<file path="src/rtl/mem_port_arbiter.sv">
// -----------------------------------------------------------------------------
// mem_port_arbiter
// Shares one memory port between NREQ requester memory interfaces.
//  - Round-robin grant, scanning upward from the pointer; the pointer moves
//    to winner+1 after every grant.
//  - One-entry command buffer toward memory (ACT held stable until NEXT).
//  - In-order tag FIFO: each read accepted by memory pushes the issuing
//    requester index; each DRDY beat pops it and steers R_DRDY back.
//
// Ports
//  CLK, RESET            clock, asynchronous active-high reset
//  R_ACT/R_CMD           per-requester request valid / read(1) write(0)
//  R_SIZE/R_ADDRESS/R_DTo per-requester size, byte address, write data
//  R_NEXT                request accepted this cycle (combinational)
//  R_DRDY/R_DTi          read-data valid (per requester) / read data (broadcast)
//  ACT/CMD/SIZE/ADDRESS/DTo  registered memory command
//  NEXT                  memory accepts the command when ACT & NEXT
//  DRDY/DTi              read data beat from memory, in request order
//  ERR                   sticky: DRDY arrived with no outstanding read
// -----------------------------------------------------------------------------
module mem_port_arbiter #(
  parameter int NREQ   = 4,
  parameter int TDEPTH = 8
) (
  input  logic                 CLK,
  input  logic                 RESET,
  input  logic [NREQ-1:0]      R_ACT,
  input  logic [NREQ-1:0]      R_CMD,
  input  logic [2*NREQ-1:0]    R_SIZE,
  input  logic [45*NREQ-1:0]   R_ADDRESS,
  input  logic [32*NREQ-1:0]   R_DTo,
  output logic [NREQ-1:0]      R_NEXT,
  output logic [NREQ-1:0]      R_DRDY,
  output logic [31:0]          R_DTi,
  output logic                 ACT,
  output logic                 CMD,
  output logic [1:0]           SIZE,
  output logic [44:0]          ADDRESS,
  output logic [31:0]          DTo,
  input  logic                 NEXT,
  input  logic                 DRDY,
  input  logic [31:0]          DTi,
  output logic                 ERR
);

  localparam int IW = $clog2(NREQ);
  localparam int TW = $clog2(TDEPTH);
  localparam int CW = TW + 1;

  // Command buffer
  logic          r_act;
  logic          r_cmd;
  logic [1:0]    r_size;
  logic [44:0]   r_addr;
  logic [31:0]   r_dto;
  logic [IW-1:0] r_own;   // requester that owns the buffered command
  logic [IW-1:0] r_rr;    // round-robin pointer (highest-priority index)

  // Read-tag FIFO
  logic [IW-1:0] r_tag [TDEPTH];
  logic [TW-1:0] r_wp;
  logic [TW-1:0] r_rp;
  logic [CW-1:0] r_cnt;

  // Read-return side
  logic [NREQ-1:0] r_rdrdy;
  logic [31:0]     r_rdti;
  logic            r_err;

  logic            w_free;
  logic            w_push;
  logic            w_pop;
  logic            w_empty;
  logic            w_room;
  logic [IW-1:0]   w_pop_tag;
  logic [NREQ-1:0] w_elig;
  logic            w_found;
  logic [IW-1:0]   w_win;
  logic            w_grant;
  logic [IW-1:0]   w_rr_next;
  logic [NREQ-1:0] w_next;

  // Buffer can take a new command if empty or being drained this cycle.
  assign w_free  = ~RESET & (~r_act | NEXT);
  assign w_push  = r_act & NEXT & r_cmd;
  assign w_empty = (r_cnt == '0);
  // A beat arriving while empty is still legal if a read is being pushed now;
  // in that case it belongs to the command in the buffer.
  assign w_pop     = DRDY & (~w_empty | w_push);
  assign w_pop_tag = w_empty ? r_own : r_tag[r_rp];
  // Room for one more read, counting the read entering memory this cycle.
  assign w_room  = (r_cnt + CW'(w_push)) < CW'(TDEPTH);

  // NOTE: every signal written in always_comb gets a default first so that no
  // path leaves it unassigned, which would otherwise infer a latch.
  always_comb begin
    w_elig = '0;
    for (int i = 0; i < NREQ; i++) begin
      w_elig[i] = R_ACT[i] & (~R_CMD[i] | w_room);
    end
  end

  always_comb begin
    int j;
    j       = 0;
    w_found = 1'b0;
    w_win   = '0;
    for (int k = 0; k < NREQ; k++) begin
      j = int'(r_rr) + k;
      if (j >= NREQ) j = j - NREQ;
      if (!w_found && w_elig[j]) begin
        w_found = 1'b1;
        w_win   = IW'(j);
      end
    end
  end

  assign w_grant   = w_free & w_found;
  assign w_rr_next = (w_win == IW'(NREQ - 1)) ? '0 : w_win + 1'b1;

  always_comb begin
    w_next = '0;
    if (w_grant) w_next[w_win] = 1'b1;
  end

  // NOTE: sequential state uses non-blocking assignments so every register
  // samples pre-edge values regardless of statement order.
  always_ff @(posedge CLK or posedge RESET) begin
    if (RESET) begin
      r_act  <= 1'b0;
      r_cmd  <= 1'b0;
      r_size <= '0;
      r_addr <= '0;
      r_dto  <= '0;
      r_own  <= '0;
      r_rr   <= '0;
    end else if (w_grant) begin
      r_act  <= 1'b1;
      r_cmd  <= R_CMD[w_win];
      r_size <= R_SIZE[int'(w_win)*2 +: 2];
      r_addr <= R_ADDRESS[int'(w_win)*45 +: 45];
      r_dto  <= R_DTo[int'(w_win)*32 +: 32];
      r_own  <= w_win;
      r_rr   <= w_rr_next;
    end else if (NEXT) begin
      r_act  <= 1'b0;
    end
  end

  always_ff @(posedge CLK or posedge RESET) begin
    if (RESET) begin
      r_wp  <= '0;
      r_rp  <= '0;
      r_cnt <= '0;
    end else begin
      if (w_push) r_wp <= r_wp + 1'b1;
      if (w_pop)  r_rp <= r_rp + 1'b1;
      case ({w_push, w_pop})
        2'b10:   r_cnt <= r_cnt + 1'b1;
        2'b01:   r_cnt <= r_cnt - 1'b1;
        default: r_cnt <= r_cnt;
      endcase
    end
  end

  // NOTE: the tag storage is not reset; an entry is only read after it has
  // been written, and the occupancy counter alone defines validity.
  always_ff @(posedge CLK) begin
    if (w_push) r_tag[r_wp] <= r_own;
  end

  always_ff @(posedge CLK or posedge RESET) begin
    if (RESET) begin
      r_rdrdy <= '0;
      r_rdti  <= '0;
      r_err   <= 1'b0;
    end else begin
      r_rdrdy <= '0;
      if (w_pop)         r_rdrdy[w_pop_tag] <= 1'b1;
      if (DRDY)          r_rdti <= DTi;
      if (DRDY & ~w_pop) r_err <= 1'b1;
    end
  end

  assign R_NEXT  = w_next;
  assign R_DRDY  = r_rdrdy;
  assign R_DTi   = r_rdti;
  assign ACT     = r_act;
  assign CMD     = r_cmd;
  assign SIZE    = r_size;
  assign ADDRESS = r_addr;
  assign DTo     = r_dto;
  assign ERR     = r_err;

endmodule
</file>
<file path="config.mk">
export PLATFORM = asap7
export DESIGN_NAME = mem_port_arbiter
export DESIGN_NICKNAME = d
export VERILOG_FILES = /design/src/rtl/mem_port_arbiter.sv
export SDC_FILE = /design/constraint.sdc
export NUM_CORES = 1
export LEC_CHECK = 0
export BUFFER_PORTS_ARGS = -buffer_cell BUFx2_ASAP7_75t_R
export CORE_UTILIZATION = 40
export CORNER = TC
export CTS_BUF_LIST = BUFx4_ASAP7_75t_R BUFx8_ASAP7_75t_R
export DETAILED_ROUTE_END_ITERATION = 6
export GPL_TIMING_DRIVEN = 0
export PLACE_DENSITY = 0.66
export SLEW_MARGIN = 20
export SYNTH_ARGS = -nofsm -noshare
export SYNTH_HDL_FRONTEND = slang
export SYNTH_SLANG_ARGS = --single-unit
</file>
<file path="constraint.sdc">
# times in ps, capacitances in fF
create_clock -name CLK -period 1310 [get_ports CLK]
set_input_delay 262 -clock CLK [delete_from_list [all_inputs] [get_ports CLK]]
set_output_delay 262 -clock CLK [all_outputs]
set_load 10 [all_outputs]
</file>
# == Yosys cells after proc, flatten, opt, wreduce, memory -nomap -nowiden ==
# Memories as Yosys holds them, arrays and structs flattened.
# Index checks and enable logic that the tools add are counted.
# Widths: inputs -> output; s select.
# classes
add_sub_neg,13
multipliers,1
n_lt_le_gt_ge,13
eq_ne,3
n_shift,3
mux,39
bitwise_logic,24
n_reduce_logical,11
# ops
cell,n
$shiftx 180x9->45,1
$lt 32x4->1 const B,4
$mux 32,4
$shiftx 128x8->32,1
$mux 1,19
$mux 2,6
$sub 3x3->4 const B,3
$and 1x1->1,10
$bmux 1 s2,5
$ge 3x3->1 const B,3
$mul 2x6->8 const B,1
$mux 4,2
$not 1->1,8
$pmux 4 s2,1
$shiftx 8x4->2,1
$add 2x2->3 const B,2
$add 3x1->3 const B,2
$lt 2x3->1 const B,2
$or 1x1->1,6
$logic_and 1x1->1,5
$add 4x1->4,1
$add 4x1->4 const B,1
$demux 1 s2,2
$eq 2x2->1 const B,2
11 further kinds,15
# totals
reg_bits,132
ram_bits,16
in_bits,360
memories,1
# mem_list
name,depth,width,rd,rd_clocked_by_memory_dff,write_ports,line_no,source
r_tag,8,2,1,0,1,60,logic [IW-1:0] r_tag [TDEPTH];

# == Logic depth before layout (Yosys ltp) ==
# Gate-level depths: netlist of run 1.
# logic_depth
ltp_word,24
depth_mapped,12
ltp_nobuf,9

# == Worst setup path after synthesis of run 1 ==
# No wires, ideal clock.
# synth_timing
kind,input to output
from,input port RESET
to,output port R_NEXT[0]
arrival_ps,859.7
required_ps,1048.0
slack_ps,188.3
cell_stages,5
path_buffers,1
path_cell_list,INVx1 > AND2x2 > OA21x2 > BUFx2 > AND3x1
# synth_via
elab_chain_len,4
# synth_lines
item,line_no,source
start: declaration,26,"input logic RESET,"
$not 1->1,84,assign w_free = ~RESET & (~r_act | NEXT);
$and 1x1->1,84,
$and 1x1->1,118,assign w_grant = w_free & w_found;
$mux 4,123,if (w_grant) w_next[w_win] = 1'b1;
end: declaration,32,"output logic [NREQ-1:0] R_NEXT,"
# Every way passes these cells.

# == Worst setup path in the final report of run 1 ==
# layout_timing
from,input port NEXT
to,output port R_NEXT[0]
# layout_via
elab_chain_len,24
word_cells_on_any_way,47
classes_between,add/sub (1); order compare (3); mux (23); bitwise (13); reduce/logical (7)
# layout_lines
item,line_no,source
start: declaration,40,"input logic NEXT,"
$and 1x1->1 (2 in a row),85,assign w_push = r_act & NEXT & r_cmd;
$add 4x1->4,92,assign w_room = (r_cnt + CW'(w_push)) < CW'(TDEPTH);
$lt 4x4->1,92,
$or 1x1->1,99,w_elig[i] = R_ACT[i] & (~R_CMD[i] | w_room);
$and 1x1->1,99,
$bmux 1 s2,111,if (!w_found && w_elig[j]) begin
$mux 1 (implied by the code) (2 in a row),111,
$mux 1,111,
(+6 left out),-,
$logic_not 1->1,111,
$logic_and 1x1->1,111,
$mux 2,111,
$lt 2x3->1 (implied by the code) or $ge 2x1->1 (tied branches),123,
$logic_and 1x1->1 (implied by the code),123,
$mux 1 (implied by the code),123,
$demux 1 s2,123,
$mux 4 *,123,
# Mark *: on every way between the ends. The rest lies on a longest branch, timed or not. The select of a mux whose other input is x is not followed.

==> summary.md, run 1 <==
| Metric | Value |
|---|---|
| Peak supply drop | `1.29 mV` |
| Skew-Pair Late Insertion Delay | `about 81 ps` |
| Total power | `0.00107 W` |
| Startpoint types | `input port` |
| CTS Sinks | `148` |
| Port bufs | `481` |
| Initial Util | `about two fifths` |
| Setup TNS | `0 ps` |
| Initial DRT Pass Iterations | `4` |
| DR iter-0 viols | `243` |
| Critical path depth in cells | `11` |
| ANT cells | `0` |
| Yosys top cell by area | `DFFASRHQNx1` |
| CTS tree | `done` |
| CTS Hold Buffers Added | `0` |
| Nets | `2199` |
| R2R Setup Slk | `857 ps` |
| DR DRC count | `0` |
| Syn Inst Count | `between 1000 and 1500` |
| Grt M3 use | `a little over a fifth` |
| Hold_ws | `66.0 ps` |
| Synth Area per Inst | `0.130 um^2` |
| Synthesized area | `approximately 160 um^2` |
| Crit path from | `NEXT` |
| Netlist cell types | `36` |
| CP endpoint | `R_NEXT[0]` |
| Arrival time at the worst endpoint | `~630 ps` |
| Crit-path cells | `BUFx2 > INVx1 > OA31x2 > OA31x2 > AOI22x1 > OA21x2 > BUFx4f > NAND2x2 > BUFx2 > AND3x1 > BUFx2` |
| Die H | `21.8 um` |
| Number of global-route vias before repair | `about 13000` |
| Period utilization | `67.8%` |
| Worst Hold Class | `flop to flop` |
| Slowest-stage cell, CP | `OA31x2` |
| Post-CTS Setup Bufs | `0` |
| Chip width | `21.8 um` |
| Clock Skew | `5.03 ps` |
| Core Box Area | `390 um^2` |
| Pwr/cell area | `5160 nW/um^2` |
| WHS Path Cells | `2` |
| CTS root buffer | `BUFx4` |
| Post-synthesis sequential area ratio | `34.9%` |
| Post-Route WL | `around 4.7 mm` |
| Maximum clock rate | `1.13 GHz` |
| Reg2Reg Depth | `10` |
| Ports | `482` |
| GR Overflow Total | `0` |
| Synth area leaders | `DFFASRHQNx1 (32%), AND2x2 (16%), OA21x2 (13%), OA31x2 (9.8%), NAND2x1 (6.8%)` |
| Placer Congestion | `0.570` |
| Final min period | `just under 900 ps` |
| #FFs+latches synth | `148` |
| CP Max Fanout | `10` |
| CTS H-tree lvls | `4` |
| Crit Path Class | `input port to output pin` |
| Row count | `73` |
| Global-route wire length before repair | `6.98 mm` |
| Crit. End Element | `output pin` |
| Max incr delay on CP | `48 ps` |
| GRT M4 Usage | `7.14%` |
| Reg2reg end | `ADDRESS[20]` |
| Final Hold Vio Count | `0` |
| Final design utilization | `53.3%` |
| M4 wire len | `645 um` |
| M2 usage | `around 24%` |
| Normalized max-slew margin | `a little under three quarters` |
| Cell mode on critical path | `BUFx2` |
| Number of CTS-inserted buffers | `17` |
| DP HPWL | `3.87 mm` |
| Status | `completed` |
| Yosys warns | `1` |
| Largest net degree at the start of global routing | `between 40 and 50` |
| GR Util All Layers | `11.8%` |
| Routed length on M3 | `2.04 mm` |
| Antenna viol nets, final | `0` |
| RSZ-0062 raised after global routing | `false` |
| Max_cap viols | `0` |
| Leakage power | `~160 nW` |
| Slew Viols, Final | `0` |
| Post-CTS sizing | `0` |
| Clock Tree Buf Depth | `2` |
| Area growth syn-to-layout | `32.5%` |
| WL/cell | `2.35 um` |
| DR vias | `13100` |
| Worst path required time | `1048 ps` |
| RR Startpoint | `r_cnt[2]` |
| Die area | `between 400 and 500 um^2` |
| Layout cell share with drive strength beyond 1 | `64.9%` |
| WL M2 | `1.66 mm` |
| DR vias/cell | `6.56` |
| Gr busiest metal | `M2` |
| CTS clk-pin slew, worst paths | `approximately 17 ps` |
| Worst-margin pin slew | `between 90 and 100 ps` |
| Top delay family on crit path | `buffers and inverters` |
| Top cell type's share of synthesized area | `31.9%` |
| Endpoints failing setup | `0` |
| Worst path buffer plus inverter count | `5` |
==> power breakdown <==
group / switching [W] / internal [W]
Clock: 0.0000534 / 0.0000527
Sequential: 0.0000412 / 0.000215
Combinational: 0.000396 / 0.000313
==> worst register-to-register path: stages, from the launching register on <==
cell,delay [ps]
DFFASRHQNx1,84
NOR3x1,36
AND4x1,27
BUFx3,24
OA31x2,33
OR4x1,40
AND2x2,24
OAI21x1,17
BUFx2,48
BUFx2,55
OA31x2,45
==> layout by cell type (no fill, tap or decap), drive strengths merged, types with 2 or more instances in the layout <==
| master | netlist | routed |
|---|---|---|
| OA21 | 200 | 200 |
| OA22 | 15 | 15 |
| AND2 | 286 | 286 |
| AO221 | 16 | 16 |
| OR4 | 2 | 2 |
| DFFASRHQN | 132 | 132 |
| AND3 | 18 | 18 |
| AND4 | 4 | 4 |
| AO21 | 17 | 17 |
| AO31 | 3 | 3 |
| NAND2 | 124 | 124 |
| BUF | 83 | 587 |
| OAI21 | 4 | 4 |
| AO32 | 3 | 3 |
| OA31 | 70 | 70 |
| NOR2 | 5 | 5 |
| OA211 | 15 | 15 |
| FA | 2 | 2 |
| OR3 | 19 | 19 |
| AOI21 | 3 | 3 |
| INV | 155 | 166 |
| TIEHI | 1 | 132 |
| DFFHQN | 16 | 16 |
| XNOR2 | 6 | 6 |
==> kinds of logic (layout without fill, tap and decap cells) <==
group	Yosys count	count (layout)	share of synthesized area, %
buf+inv	238	754	9.13
other cells	1	132	0.0279
fa+ha+maj	2	2	0.260
flops	148	148	34.9
xor+xnor	6	6	0.614
compound gates	348	348	29.2
simple gates	460	460	25.9
==> Yosys cell counts <==
cell / instances
AND2x4: 1
XNOR2x2: 6
NAND2x2: 2
BUFx4f: 1
OA21x2: 200
AO221x1: 15
OR3x1: 19
OA31x2: 70
OR2x2: 1
AND3x1: 17
AOI221x1: 1
AO32x1: 3
AND4x1: 4
NOR2x1: 5
AOI22x1: 1
AO21x1: 17
BUFx6f: 13
NAND2x1: 122
OA211x2: 15
NOR3x1: 1
OA22x2: 15
AND2x2: 285
BUFx12f: 1
TIEHIx1: 1
OAI21x1: 4
BUFx3: 20
AND3x2: 1
AO221x2: 1
BUFx2: 48
INVx1: 155
FAx1: 2
DFFASRHQNx1: 132
DFFHQNx1: 16
AO31x2: 3
AOI21x1: 3
OR4x1: 2
==> layer usage <==
metal / part of all wire, % / up-vias
M3: 44 / 893
M7: 0 / -
M4: 14 / 280
M5: 7.3 / 0
M6: 0 / 0
M2: 35 / 6864
M1: - / 5055
==> worst min-delay path by stage <==
stage                     start  slack [ps]           to
floorplan           r_tag[3][0]          64  r_tag[3][0]
global placement    r_tag[7][0]          66  r_tag[7][0]
detailed placement  r_tag[3][1]          66  r_tag[3][1]
CTS                 r_tag[3][1]          67  r_tag[3][1]
global route        r_tag[5][0]          68  r_tag[5][0]
finish              r_tag[3][1]          66  r_tag[3][1]
==> area by class of cell <==
cell class                      instances  area [um^2]
Inverter                              155         6.82
Tie cell                              132         5.77
Fill cell                            2188          182
Tap cell                              146         4.26
Sequential cell                       148         54.7
Timing Repair Buffer                  484         36.4
Multi-Input combinational cell        816         87.7
Clock buffer                           20         3.35
Clock inverter                         12         1.17
Buffer                                 83         7.52
==> registers in the layout (all words and copies together) (netlist names) <==
signal,flops
ADDRESS,45
DTo,32
R_DTi,32
r_tag,16
R_DRDY,4
r_cnt,4
r_rp,3
r_wp,3
SIZE,2
r_own,2
r_rr,2
ACT,1
CMD,1
ERR,1
==> per-stage QoR <==
stage          setup slack, ps  instance area [um^2]  cells
6_report                   422                   208   1996
5_1_grt                    406                   208   1996
4_1_cts                    426                   208   1996
3_5_place_dp               428                   203   1964
3_3_place_gp              14.5                   202   1961
2_1_floorplan              188                   162   1334
No activity file was read; power rests on OpenSTA's default activity.
==> inputs of run 2 (changes only) <==
==> constraint.sdc (replaced) <==
# times in ps, capacitances in fF
create_clock -name CLK -period 819 [get_ports CLK]
set_input_delay 163.8 -clock CLK [delete_from_list [all_inputs] [get_ports CLK]]
set_output_delay 163.8 -clock CLK [all_outputs]
set_load 10 [all_outputs]
==> run 2 against run 1 <==
  * Clock skew grew 0.30 ps
  * Via count shrank 1.1%
  * Count of clock-buffer cells in the layout grew 4
  * Die area is the same
  * Sequential share of layout area grew 0.054 points
  * Register-to-register slack lost 490 ps
  * Hold slack gained 0.40 ps
  * Critical endpoint unchanged
  * Critical path depth is the same
  * Sequential power grew 60%
==> summary.md, run 2 (synthesis gave the netlist of run 1 again) <==
| Metric | Value |
|---|---|
| Number of global-route vias before repair | `12900` |
| Post-CTS Setup Bufs | `0` |
| Worst Hold Class | `flop to flop` |
| Cell mode on critical path | `BUFx2` |
| Max_cap viols | `0` |
| CTS Sinks | `148` |
| GR Util All Layers | `11.7%` |
| Crit path from | `NEXT` |
| CTS clk-pin slew, worst paths | `about 17 ps` |
| Dpl cell area | `between 200 and 250 um^2` |
| Maximum clock rate | `1.45 GHz` |
| Status | `completed` |
| WL/cell | `2.35 um` |
| Final design utilization | `53.2%` |
| Post-Route WL | `approximately 4.7 mm` |
| Peak supply drop | `2.09 mV` |
| DR vias | `13000` |
| DR DRC count | `0` |
| DP HPWL | `around 3.9 mm` |
| Slew Viols, Final | `0` |
| R2R Setup Slk | `~370 ps` |
| Die H | `21.8 um` |
| Max incr delay on CP | `48 ps` |
| Setup TNS | `0 ps` |
| Antenna viol nets, final | `0` |
| Final Hold Vio Count | `0` |
| DR iter-0 viols | `187` |
| Initial DRT Pass Iterations | `4` |
| Commonest cells after routing, fill and taps aside | `BUFx2 (529), AND2x2 (285), OA21x2 (200), INVx1 (154)` |
| Placer Congestion | `0.579` |
| Global-route wire length before repair | `a little under 7 mm` |
| GR Overflow Total | `0` |
| Skew-Pair Late Insertion Delay | `82 ps` |
| WHS Path Cells | `2` |
| Pwr/cell area | `between 8000 and 9000 nW/um^2` |
| Reg2reg end | `ADDRESS[19]` |
| Crit Path Class | `input port to output pin` |
| Largest register FFs | `45` |
| Post-CTS sizing | `0` |
| DR vias/cell | `6.49` |
| Final min period | `~690 ps` |
| CTS root buffer | `BUFx4` |
| Port bufs | `approximately 480` |
| ANT cells | `0` |
| RSZ-0062 raised after global routing | `false` |
| CP Max Fanout | `10` |
| CP endpoint | `R_NEXT[0]` |
| Chip width | `approximately 22 um` |
| Startpoint types | `input port` |
| Leakage power | `156 nW` |
| Slowest-stage cell, CP | `OA31x2` |
| Area growth syn-to-layout | `32.2%` |
| Initial Util | `40.2%` |
| Largest net degree at the start of global routing | `53` |
| Number of CTS-inserted buffers | `17` |
| Normalized max-slew margin | `roughly two thirds` |
| Arrival time at the worst endpoint | `~530 ps` |
| Ports | `482` |
| CTS Hold Buffers Added | `0` |
| CTS H-tree lvls | `4` |
| Worst path required time | `655 ps` |
| Worst-margin pin slew | `approximately 100 ps` |
| Row count | `between 70 and 80` |
| Finished Cell Area | `207 um^2` |
| RR Startpoint | `r_cnt[2]` |
| Crit. End Element | `output pin` |
| Die area | `475 um^2` |
| Core Box Area | `390 um^2` |
| Clock Skew | `5.33 ps` |
| Hold_ws | `66.4 ps` |
| Most common cell after layout, fill and taps aside | `BUFx2` |
| Reg2Reg Depth | `10` |
| Layout cell share with drive strength beyond 1 | `64.8%` |
| Clock Tree Buf Depth | `2` |
| Period utilization | `a little over four fifths` |
| Endpoints failing setup | `0` |
| Nets | `2198` |
| Crit-path cells | `BUFx2 > INVx1 > OA31x2 > OA31x2 > AOI22x1 > OA21x2 > BUFx4f > NAND2x2 > BUFx2 > AND3x1 > BUFx2` |
| CTS tree | `done` |
## run 2: layout make-up
class	instances	area, um^2
Buffer	83	7.52
Clock buffer	24	3.91
Clock inverter	8	0.612
Fill cell	2210	182
Inverter	155	6.84
Multi-Input combinational cell	816	87.7
Sequential cell	148	54.7
Tap cell	146	4.26
Tie cell	132	5.77
Timing Repair Buffer	483	35.9
## run 2: power breakdown
part / internal (W) / switching (W) / total (W) / leakage, nW
sequential: 0.000344 / 0.0000662 / 0.000410 / 28.0
clock: 0.0000943 / 0.0000814 / 0.000176 / 5.92
combinational: 0.000500 / 0.000633 / 0.00113 / 122
total: 0.000939 / 0.000781 / 0.00172 / 156
## run 2: worst min-delay path by stage
stage / from / to
global placement: r_tag[3][1] / r_tag[3][1]
global route: r_tag[5][1] / r_tag[5][1]
finish: r_tag[5][0] / r_tag[5][0]
floorplan: r_tag[3][0] / r_tag[3][0]
CTS: r_tag[5][0] / r_tag[5][0]
detailed placement: r_tag[5][0] / r_tag[5][0]
## run 2: per-stage QoR
stage	total power [W]	cells	setup slack, ps
floorplan	0.00135	1334	112
global placement	0.00155	1961	9.29
detailed placement	0.00155	1963	134
CTS	0.00173	1995	132
global route	0.00178	1995	118
finish	0.00172	1995	129
## run 2: metal layers
metal	GRT usage [%]	wire length (um)	up-vias
M5	4.95	318	2
M1	-	-	5053
M4	7.30	630	277
M6	0	0	0
M3	21.8	2050	887
M2	24.0	1680	6735
M7	0	0	-
## run 2: worst max-delay path: cells and delay by family
kind            cells  cell delay [ps]
compound gates      4              136
simple gates        2               58
buf+inv             5              157
